## src/rtl/param_fifo.sv

```systemverilog
// Parametrised synchronous FIFO with occupancy count, threshold flags,
// sticky overflow/underflow errors and a registered read port.
module param_fifo #(
  parameter int DATA_WIDTH = 12,
  parameter int ADDR_WIDTH = 3,
  parameter int AF_DEFAULT = 6,
  parameter int AE_DEFAULT = 0
) (
  input  logic                  clk,
  input  logic                  reset,
  input  logic                  init,
  input  logic [ADDR_WIDTH:0]   umbral_AF_in,
  input  logic [ADDR_WIDTH:0]   umbral_AE_in,
  input  logic                  push,
  input  logic                  pop,
  input  logic [DATA_WIDTH-1:0] data_in,
  output logic [DATA_WIDTH-1:0] data_out,
  output logic                  valid_out,
  output logic                  full,
  output logic                  empty,
  output logic                  almost_full,
  output logic                  almost_empty,
  output logic [ADDR_WIDTH:0]   fifo_count,
  output logic                  overflow,
  output logic                  underflow
);

  localparam int DEPTH = 1 << ADDR_WIDTH;
  localparam int CW    = ADDR_WIDTH + 1;

  localparam logic [CW-1:0]         DEPTH_C  = CW'(DEPTH);
  localparam logic [CW-1:0]         AF_RST   = CW'(AF_DEFAULT);
  localparam logic [CW-1:0]         AE_RST   = CW'(AE_DEFAULT);
  localparam logic [CW-1:0]         CNT_ONE  = CW'(1);
  localparam logic [ADDR_WIDTH-1:0] PTR_ONE  = ADDR_WIDTH'(1);

  logic [DATA_WIDTH-1:0] mem_q [DEPTH];

  logic [ADDR_WIDTH-1:0] wr_ptr_q, wr_ptr_d;
  logic [ADDR_WIDTH-1:0] rd_ptr_q, rd_ptr_d;
  logic [CW-1:0]         count_q,  count_d;
  logic [CW-1:0]         af_q,     af_d;
  logic [CW-1:0]         ae_q,     ae_d;
  logic [DATA_WIDTH-1:0] dout_q,   dout_d;
  logic                  valid_q,  valid_d;
  logic                  ovf_q,    ovf_d;
  logic                  unf_q,    unf_d;

  logic push_ok;
  logic pop_ok;

  // Flags decode the registered count, so they never glitch on push/pop inputs.
  assign full         = (count_q == DEPTH_C);
  assign empty        = (count_q == '0);
  assign almost_full  = (count_q >= af_q);
  assign almost_empty = (count_q <= ae_q);

  assign fifo_count = count_q;
  assign data_out   = dout_q;
  assign valid_out  = valid_q;
  assign overflow   = ovf_q;
  assign underflow  = unf_q;

  // A pop frees a slot in the same cycle, so a push is accepted even at full.
  assign push_ok = ~init & push & (~full | pop);
  assign pop_ok  = ~init & pop & ~empty;

  always_comb begin
    // NOTE: every variable gets a default first so no path leaves it unassigned (no latch).
    wr_ptr_d = wr_ptr_q;
    rd_ptr_d = rd_ptr_q;
    count_d  = count_q;
    af_d     = af_q;
    ae_d     = ae_q;
    dout_d   = dout_q;
    valid_d  = 1'b0;
    ovf_d    = ovf_q;
    unf_d    = unf_q;

    if (init) begin
      af_d = umbral_AF_in;
      ae_d = umbral_AE_in;
    end else begin
      if (push_ok) wr_ptr_d = wr_ptr_q + PTR_ONE;
      if (pop_ok) begin
        rd_ptr_d = rd_ptr_q + PTR_ONE;
        dout_d   = mem_q[rd_ptr_q];
        valid_d  = 1'b1;
      end
      if (push & ~push_ok) ovf_d = 1'b1;
      if (pop & ~pop_ok)   unf_d = 1'b1;
      unique case ({push_ok, pop_ok})
        2'b10:   count_d = count_q + CNT_ONE;
        2'b01:   count_d = count_q - CNT_ONE;
        default: count_d = count_q;
      endcase
    end
  end

  // NOTE: state registers use non-blocking assignments so every flop samples pre-edge values.
  always_ff @(posedge clk or posedge reset) begin
    if (reset) begin
      wr_ptr_q <= '0;
      rd_ptr_q <= '0;
      count_q  <= '0;
      af_q     <= AF_RST;
      ae_q     <= AE_RST;
      dout_q   <= '0;
      valid_q  <= 1'b0;
      ovf_q    <= 1'b0;
      unf_q    <= 1'b0;
    end else begin
      wr_ptr_q <= wr_ptr_d;
      rd_ptr_q <= rd_ptr_d;
      count_q  <= count_d;
      af_q     <= af_d;
      ae_q     <= ae_d;
      dout_q   <= dout_d;
      valid_q  <= valid_d;
      ovf_q    <= ovf_d;
      unf_q    <= unf_d;
    end
  end

  // NOTE: storage is deliberately not reset; the pointers and count define which entries are valid.
  always_ff @(posedge clk) begin
    if (push_ok) mem_q[wr_ptr_q] <= data_in;
  end

endmodule

```

## config.mk

```make
export PLATFORM = ihp-sg13g2
export DESIGN_NAME = param_fifo
export DESIGN_NICKNAME = d
export VERILOG_FILES = /design/src/rtl/param_fifo.sv
export SDC_FILE = /design/constraint.sdc
export NUM_CORES = 1
export LEC_CHECK = 0
export BUFFER_PORTS_ARGS = -buffer_cell sg13g2_buf_4
export CAP_MARGIN = 25
export CORE_MARGIN = 20
export CORE_UTILIZATION = 59
export DETAILED_ROUTE_END_ITERATION = 8
export PLACE_DENSITY = 0.82
export SLEW_MARGIN = 10
export SYNTH_ARGS = -nofsm -noshare
export SYNTH_HDL_FRONTEND = slang
export SYNTH_SLANG_ARGS = --single-unit
```

## constraint.sdc

```tcl
create_clock -name clk -period 1.4 [get_ports clk]
set_input_delay 0.07 -clock clk [delete_from_list [all_inputs] [get_ports clk]]
set_output_delay 0.07 -clock clk [all_outputs]
set_load 0.01 [all_outputs]
```

==> results of run 1 <==
## logic make-up (layout without fill, tap and decap cells)
group,Yosys count,count (layout)
and+or+nand+nor,79,79
xor gates and xnor gates,7,7
AOI/OAI and AO/OA,48,48
buffers and inverters,56,181
muxes,126,126
other,1,96
DFF,129,129
## through the flow
step / util, % / area, µm² / hold WS (ns) / setup slack, ns
2_1_floorplan: - / 11590 / 0.1466 / 0.2121
3_3_place_gp: 68.30 / 12230 / 0.2232 / 0.1357
3_5_place_dp: 68.30 / 12230 / 0.2286 / 0.06702
4_1_cts: 75.57 / 13530 / 0.1530 / 0.07798
5_1_grt: 75.69 / 13560 / 0.1417 / -0.005417
6_report: 75.69 / 13560 / 0.1682 / 0.06606
## worst max-delay path, cell delays in order (launching register included)
cell and delay [ns]:
dfrbpq_1 0.25, nor2b_2 0.08, a21oi_2 0.14, buf_1 0.17
and4_1 0.20, buf_1 0.18, mux2_1 0.20
## layout make-up
cell class                      count  area [µm²]  area share, %
Timing Repair Buffer              123        1579          11.65
Clock buffer                       49       856.4          6.318
Inverter                            8       43.55         0.3212
Clock inverter                      1       5.443        0.04016
Sequential cell                   129        6320          46.62
Tie cell                           96       696.7          5.140
Multi-Input combinational cell    260        4055          29.92
## sequential cells by signal, indices dropped and copies added (netlist names)
name,cells
af_q,4
overflow,1
wr_ptr_q,3
data_out,12
valid_out,1
rd_ptr_q,3
mem_q,96
underflow,1
ae_q,4
fifo_count,4
## power groups by stage
stage	Sequential, mW	Combinational, mW	Clock (mW)
after floorplan	7.71	2.78	0
after global placement	7.90	3.57	0
after detailed placement	7.96	3.65	0
after CTS	7.91	3.74	2.76
after global routing	8.04	4.02	2.94
final	7.90	3.74	2.74
## path summary, 6_finish.rpt
check	start	slack (ns)	end	cells past startpoint
min in group asynchronous	reset	0.38	data_out[2]	3
max in group asynchronous	reset	0.70	data_out[5]	4
worst min-delay path	umbral_AF_in[1]	0.17	af_q[1]	3
worst max register to register	fifo_count[0]	0.07	mem_q[5][3]	6
worst max-delay path	fifo_count[0]	0.07	mem_q[5][3]	6
worst min register to register	overflow	0.29	overflow	1
## cells in the final DEF, fill, tap and decap left out, types with 9 or more instances in the layout
cell,count
buf_1,30
o21ai_1,9
dlygate4sd3_1,27
mux2_1,102
inv_1,9
mux4_1,24
dfrbpq_1,129
buf_2,12
nor2_1,21
nor2b_1,18
a21oi_1,30
buf_8,19
tiehi,96
buf_4,84
## what timing repair did
action                                 CTS  global route
endpoints found under the hold margin  115             0
setup endpoints to repair                0            26
hold buffers                            27             0
gates resized for setup                  0             7
## metal layers
metal | vias to the layer above | global-route usage [%] | part of all wire, %
Metal5 | - | 0 | 0
Metal4 | 0 | 0.1614 | 1.7
Metal3 | 68 | 13.44 | 44
Metal2 | 1824 | 21.20 | 54
Metal1 | 2056 | - | -
==> impl_metrics.csv, run 1 <==
group,metric,value,unit
clocking,cts_buffers,49,
floorplanning,taps,0,
clocking,cts_setup_buffers,0,
logic_synthesis,synth_compound_area_share,4.226,%
logic_synthesis,syn-instance-count,446,
floorplanning,start_util,60.87,%
timing,rsz0062_at_grt,"yes",
power,p_seq_share,54.9,%
logic_synthesis,avgSynthCellArea,24.44,µm²
route,antenna_left,0,
global_route,grt_max_degree,17,
logic_synthesis,yosysTopAreaCellShare,57.97,%
outcome,violations,"fanout limit",
clocking,clockBufferDepth,3,
cells_and_area,final_cells,666,
route,metal4WireLength,314,µm
logic_synthesis,synth_warnings,1,
timing,setup-violations-final,0,
clocking,clk_pin_slew_worst_paths,0.04,ns
place,dpl.hpwl,13180,µm
critical_path,critPathCaptureType,"flop",
power,p_clk_share,19.1,%
global_route,grt_first_pass_wirelength,29940,µm
logic_synthesis,synth_xor_area_share,0.9321,%
global_route,grt_overflow,0,
logic_synthesis,ys.flop_type,"dfrbpq_1",
critical_path,cp-start-kind,"flop",
cells_and_area,fin_nets,692,
logic_synthesis,yosys.cell_count.top_type,"dfrbpq_1",
power,total_power,14.39,mW
power,p_int,11.28,mW
floorplanning,core,0.01791,mm²
timing,period_needed,1.334,ns
power,vdd_drop_max,14270,µV
min_path,hold_class,"in -> reg",
floorplanning,rows,35,
clocking,cts_sinks,129,
critical_path,worstPathArrival,1.64,ns
timing,fin_setup_tns,0,ns
cells_and_area,layout-area-overhead-vs-synth,24.35,%
route,drt-initial-drc-count,175,
cells_and_area,antenna_cells,0,
critical_path,cp.required,1.71,ns
timing,max_freq,749.7,MHz
route,route.metal3.wl,8238,µm
timing,finalClockSkew,0.01030,ns
clocking,cts_tree,"done",
floorplanning,die-area,0.03095,mm²
clocking,insertion_delay,0.43,ns
critical_path,crit_type,"reg -> reg",
clocking,root_buffer,"buf_4",
timing,slew_headroom,88.00,%
route,drt_wl_total,18780,µm
logic_synthesis,yosysTopAreaCell,"dfrbpq_1",
place,io_buffers,47,
power,combPwrFrac,26.0,%
place,gp_congestion,0.4944,
logic_synthesis,synth_simple_gate_area_share,6.575,%
timing,tightestPinTransition,0.3010,ns
logic_synthesis,ys_seq_area_share,57.97,%
logic_synthesis,ys_top_cells_by_count,"dfrbpq_1, mux2_1, a21oi_1",
route,viasPerCell,5.928,
route,drc,0,
floorplanning,die_y,175.9,µm
power,p_leak,383.8,nW
logic_synthesis,ys_types,31,
global_route,groute.usage.overall,8.469,%
cells_and_area,n_fill_cell,671,
cells_and_area,drive_gt1_share,17.87,%
floorplanning,fp.dieW,175.9,µm
route,first_pass_iters,4,
power,p_sw,3.109,mW
outcome,outcome,"finished with violations",
critical_path,critPathMaxFanout,6,
floorplanning,io-pin-count,48,
timing,maxSlewViolCount,0,
global_route,grt_pass1_vias,4366,
logic_synthesis,synthMuxAreaShare,25.37,%
place,dp_cells,589,
clocking,htreeDepth,5,
logic_synthesis,synth_seq_cells,129,
route,wl_metal2,10220,µm
timing,drv_fanout,1,
job,cap_violations,0,
power,swShare,21.61,%
route,vias,3948,
logic_synthesis,synth_area_leaders,"dfrbpq_1, mux2_1, mux4_1",
global_route,antenna_found_initial,0,
route,wl_per_cell,28.19,µm
power,powerDensity,1061,mW/mm²
timing,layout_worst_path_cycle_share,95.28,%
logic_synthesis,syn_area,0.01090,mm²
timing,hold_viol,0,
logic_synthesis,synth_comb_area_leader,"multiplexers",
Note: power is estimated with default switching activity, not from simulation.
==> run 2: changes to the inputs <==
--- a/config.mk
+++ b/config.mk
@@ -5,11 +5,11 @@
 export SDC_FILE = /design/constraint.sdc
 export NUM_CORES = 1
 export LEC_CHECK = 0
-export BUFFER_PORTS_ARGS = -buffer_cell sg13g2_buf_4
 export CAP_MARGIN = 25
 export CORE_MARGIN = 20
-export CORE_UTILIZATION = 59
+export CORE_UTILIZATION = 62
 export DETAILED_ROUTE_END_ITERATION = 8
+export DONT_BUFFER_PORTS = 1
 export PLACE_DENSITY = 0.82
 export SLEW_MARGIN = 10
 export SYNTH_ARGS = -nofsm -noshare
==> run 2 against run 1 <==
Against the previous run: sequential share of layout area up 2.6 points; worst setup slack better by 0.021 ns; largest power group unchanged; the flow still finishes with violations (fanout limit); final cell count down 6.5%; clock power about the same.
==> impl_metrics.csv, run 2 (synthesis gave the netlist of run 1 again) <==
group,metric,value,unit
cells_and_area,fin_nets,649,
critical_path,worstPathArrival,1.62,ns
route,drt-initial-drc-count,146,
clocking,clockBufferDepth,3,
floorplanning,start_util,64.26,%
place,io_buffers,0,
timing,maxSlewViolCount,0,
power,p_sw,2.976,mW
clocking,cts_buffers,49,
power,p_leak,357.2,nW
critical_path,critPathCaptureType,"flop",
cells_and_area,largest_register,"mem_q",
power,powerDensity,1087,mW/mm²
clocking,cts_setup_buffers,0,
global_route,grt_overflow,0,
floorplanning,fp.dieW,172.6,µm
timing,period_needed,1.313,ns
global_route,grt_pass1_vias,4035,
route,wl_per_cell,29.03,µm
clocking,htreeDepth,5,
route,vias,3794,
power,vdd_drop_max,8459,µV
cells_and_area,final_cell_mix,"dfrbpq_1, mux2_1, tiehi",
floorplanning,die_y,172.6,µm
timing,setup-violations-final,0,
timing,finalClockSkew,0.007804,ns
route,viasPerCell,6.090,
global_route,grt_max_degree,18,
cells_and_area,layout-area-overhead-vs-synth,17.79,%
timing,tightestPinTransition,0.2678,ns
timing,rsz0062_at_grt,"no",
route,antenna_left,0,
cells_and_area,final_common_cell,"dfrbpq_1",
cells_and_area,drive_gt1_share,11.56,%
timing,hold_ws,0.09567,ns
floorplanning,rows,34,
timing,hold_viol,0,
power,p_seq_share,57.3,%
floorplanning,io-pin-count,48,
place,dpl.hpwl,12430,µm
power,swShare,21.33,%
timing,fin_setup_tns,0,ns
place,gp_congestion,0.4713,
cells_and_area,largest_reg_flops,96,
cells_and_area,n_fill_cell,643,
timing,drv_fanout,1,
job,cap_violations,0,
global_route,antenna_found_initial,0,
route,drc,0,
floorplanning,die-area,0.02979,mm²
floorplanning,taps,0,
route,first_pass_iters,4,
timing,max_freq,761.4,MHz
clocking,insertion_delay,0.43,ns
clocking,cts_tree,"done",
power,combPwrFrac,23.0,%
critical_path,critPathMaxFanout,8,
critical_path,crit_type,"reg -> reg",
cells_and_area,antenna_cells,0,
global_route,groute.usage.overall,8.537,%
timing,layout_worst_path_cycle_share,93.82,%
clocking,root_buffer,"buf_4",
floorplanning,core,0.01696,mm²
min_path,hold_class,"in -> reg",
power,p_clk_share,19.7,%
outcome,outcome,"finished with violations",
global_route,grt_first_pass_wirelength,28290,µm
route,drt_wl_total,18090,µm
clocking,cts_sinks,129,
critical_path,cp-start-kind,"flop",
power,p_int,10.98,mW
timing,slew_headroom,89.32,%
critical_path,cp.required,1.70,ns
clocking,clk_pin_slew_worst_paths,0.04,ns
outcome,violations,"fanout limit",
==> run 2: metal layers <==
| layer | vias to the layer above | track usage (%) | wire length [µm] |
|---|---|---|---|
| Metal1 | 1971 | - | - |
| Metal2 | 1742 | 21.65 | 9670 |
| Metal3 | 81 | 13.41 | 7922 |
| Metal4 | 0 | 0 | 494 |
| Metal5 | - | 0 | 0 |
==> run 2: area by class of cell <==
| class | instances | area, µm² | share of cell area, % |
|---|---|---|---|
| multi-input combinational | 260 | 4048 | 31.52 |
| tie | 96 | 696.7 | 5.426 |
| clock inverter | 1 | 5.443 | 0.04239 |
| sequential | 129 | 6321 | 49.23 |
| clock buffer | 49 | 856.4 | 6.669 |
| timing repair buffer | 80 | 869.1 | 6.768 |
| inverter | 8 | 43.55 | 0.3391 |
==> run 2: timing repair <==
item,in CTS,in global routing
hold endpoints to repair,115,0
gates resized for setup,1,8
setup endpoints to repair,1,86
hold buffers,26,0
==> run 2: power by group through the flow <==
stage / Sequential [mW] / Combinational [mW] / Clock, mW
3_5_place_dp: 8.07 / 3.10 / 0
5_1_grt: 8.14 / 3.48 / 2.95
2_1_floorplan: 7.71 / 2.78 / 0
4_1_cts: 8.01 / 3.20 / 2.78
3_3_place_gp: 8.01 / 3.01 / 0
6_report: 8.00 / 3.21 / 2.75
==> run 2: path summary, 6_finish.rpt <==
path | slack (ns) | endpoint | cells past startpoint | from
min in group asynchronous | 0.32 | wr_ptr_q[2] | 2 | reset
max in group asynchronous | 0.78 | underflow | 3 | reset
min reg2reg | 0.32 | underflow | 1 | underflow
min | 0.1 | af_q[1] | 2 | init
max | 0.09 | mem_q[4][7] | 5 | fifo_count[3]
max reg2reg | 0.09 | mem_q[4][7] | 5 | fifo_count[3]
==> run 2: critical path, stage by stage (launching register included) <==
cell	delay (ns)
dfrbpq_1	0.22
nor2b_2	0.13
a21oi_2	0.16
and3_1	0.34
buf_1	0.16
mux2_1	0.18
==> run 2: stage by stage <==
stage	setup slack (ns)	instances	power [mW]	utilization [%]	cell area [µm²]
global placement	0.1315	543	11.02	67.83	11510
global route	0.005867	623	14.57	75.69	12840
finish	0.08658	623	13.95	75.69	12840
detailed placement	0.08726	543	11.16	67.83	11510
floorplan	0.2121	541	10.48	-	11590
CTS	0.01584	619	13.99	75.42	12800
==> run 3: changes to the inputs <==
--- a/config.mk
+++ b/config.mk
@@ -7,10 +7,9 @@
 export LEC_CHECK = 0
 export CAP_MARGIN = 25
 export CORE_MARGIN = 20
-export CORE_UTILIZATION = 62
+export CORE_UTILIZATION = 45
 export DETAILED_ROUTE_END_ITERATION = 8
 export DONT_BUFFER_PORTS = 1
-export PLACE_DENSITY = 0.82
 export SLEW_MARGIN = 10
 export SYNTH_ARGS = -nofsm -noshare
 export SYNTH_HDL_FRONTEND = slang
==> run 3 against run 2 <==
Against the previous run: the flow still finishes with violations (fanout limit); worst setup slack better by 0.012 ns; clock-buffer cell count unchanged; non-clock buffer count rose by 5; sequential share of layout area decreased by 2.5 points; via count down 2.3%; sequential power is 0.9% lower; highest routed layer unchanged.
==> impl_metrics.csv, run 3 (synthesis gave the netlist of run 1 again) <==
group,metric,value,unit
outcome,outcome,"finished with violations",
outcome,violations,"fanout limit",
floorplanning,start_util,46.50,%
timing,hold_viol,0,
power,p_sw,3.269,mW
clocking,cts_sinks,129,
critical_path,crit_type,"in -> reg",
timing,layout_worst_path_cycle_share,92.93,%
critical_path,path_cells,"dlygate4sd3_1 > buf_1 > nor3_1 > a21oi_2 > buf_1 > and3_1 > buf_1 > mux2_1",
timing,hold_ws,0.01243,ns
route,drt-initial-drc-count,154,
clocking,htreeDepth,5,
power,vdd_drop_max,12360,µV
route,drt_wl_total,18210,µm
timing,period_needed,1.301,ns
route,vias,3707,
route,drc,0,
timing,rsz0062_at_grt,"no",
critical_path,critPathMaxFanout,8,
global_route,grt_first_pass_wirelength,28940,µm
place,dpl.hpwl,12790,µm
clocking,clockBufferDepth,3,
cells_and_area,fin_util,57.75,%
clocking,cts_buffers,49,
power,combPwrFrac,20.8,%
critical_path,cp-start-kind,"primary input",
route,wl_per_cell,28.99,µm
timing,finalClockSkew,0.005299,ns
global_route,antenna_found_initial,0,
timing,slew_headroom,87.34,%
critical_path,worstPathArrival,1.54,ns
power,swShare,20.49,%
power,p_seq_share,49.7,%
floorplanning,die_y,195.6,µm
min_path,hold_class,"in -> reg",
cells_and_area,drive_gt1_share,11.31,%
floorplanning,fp.dieW,195.6,µm
route,viasPerCell,5.903,
clocking,cts_tree,"done",
global_route,grt_pass1_vias,4181,
route,first_pass_iters,4,
power,p_leak,731.0,nW
global_route,groute.usage.overall,6.617,%
cells_and_area,final_cell_mix,"dfrbpq_1, mux2_1, tiehi",
job,cap_violations,0,
critical_path,critPathCaptureType,"flop",
cells_and_area,final_common_cell,"dfrbpq_1",
timing,setup-violations-final,0,
timing,maxSlewViolCount,0,
floorplanning,io-pin-count,48,
floorplanning,rows,40,
place,place_area,0.01154,mm²
floorplanning,core,0.02344,mm²
power,powerDensity,1179,mW/mm²
route,antenna_left,0,
timing,tightestPinTransition,0.3173,ns
clocking,insertion_delay,0.36,ns
timing,max_freq,768.6,MHz
critical_path,critPathMaxStageDelay,0.37,ns
cells_and_area,fin_nets,654,
floorplanning,taps,0,
clocking,clk_pin_slew_worst_paths,0.02,ns
cells_and_area,layout-area-overhead-vs-synth,24.18,%
global_route,grt_max_degree,17,
place,io_buffers,0,
cells_and_area,stdcell_area,0.01354,mm²
cells_and_area,antenna_cells,0,
critical_path,cp_common_cell,"buf_1",
timing,drv_fanout,1,
global_route,grt_overflow,0,
cells_and_area,largest_register,"mem_q",
power,p_clk_share,29.5,%
critical_path,cp.required,1.64,ns
critical_path,critPathSlowestCell,"dlygate4sd3_1",
timing,fin_setup_tns,0,ns
cells_and_area,largest_reg_flops,96,
place,gp_congestion,0.5263,
floorplanning,die-area,0.03828,mm²
clocking,root_buffer,"buf_8",
power,p_int,12.69,mW
## run 3: changes by cell type in the layout (fill, tap and decap cells not counted)
cell,delta
buf_4,-32
buf_2,-1
buf_8,+17
dfrbpq_1,+1
dfrbpq_2,-1
buf_16,+16
buf_1,+4
dlygate4sd3_1,+1
## run 3: stage by stage
| step | std cells | setup slack [ns] | total power [mW] |
|---|---|---|---|
| final | 628 | 0.09897 | 15.96 |
| after global routing | 628 | 0.006916 | 16.63 |
| after CTS | 624 | 0.08589 | 16.05 |
| after detailed placement | 547 | 0.1039 | 11.21 |
| after global placement | 547 | 0.1406 | 11.12 |
| after floorplan | 541 | 0.2121 | 10.48 |
## run 3: power groups by stage
stage,registers [mW],clock network (mW),logic (mW)
after floorplan,7.71,0,2.78
after global placement,7.95,0,3.17
after detailed placement,7.99,0,3.22
after CTS,7.95,4.76,3.34
after global routing,8.08,4.95,3.61
final,7.93,4.71,3.32
## run 3: critical path: cells and delay by family
| family | cells | cell delay, ns |
|---|---|---|
| AO/OA/AOI/OAI | 1 | 0.17 |
| buffers and inverters | 4 | 0.86 |
| multiplexers | 1 | 0.21 |
| AND/OR/NAND/NOR | 2 | 0.23 |
## run 3: per-layer routing
metal / wire [µm] / vias to the layer above / global-route usage, %
Metal1: - / 1988 / -
Metal2: 9885 / 1681 / 16.31
Metal3: 8152 / 38 / 10.75
Metal4: 168 / 0 / 0
Metal5: 0 / - / 0
## run 3: area by class of cell
class / instances / area, µm²
Fill cell: 1145 / 9905
Sequential cell: 129 / 6320
Multi-Input combinational cell: 260 / 4048
Clock buffer: 49 / 1504
Timing Repair Buffer: 85 / 919.9
Tie cell: 96 / 696.7
Inverter: 8 / 43.55
Clock inverter: 1 / 5.443
## run 3: worst paths after layout
check / startpoint / endpoint / slack [ns] / depth (start not counted)
min in group asynchronous: reset / rd_ptr_q[1] / 0.38 / 2
hold / removal: init / wr_ptr_q[1] / 0.01 / 4
setup reg to reg: fifo_count[0] / data_out[5] / 0.17 / 6
setup / recovery: pop / mem_q[4][0] / 0.1 / 8
hold reg to reg: mem_q[7][9] / mem_q[7][9] / 0.32 / 1
max in group asynchronous: reset / ae_q[1] / 0.60 / 4
## run 3: what timing repair did
item / 4_1_cts / 5_1_grt
gates resized for setup: 0 / 8
endpoints found under the hold margin: 117 / 0
hold buffers: 27 / 0
setup buffers: 0 / 0
endpoints found under the setup margin: 0 / 38
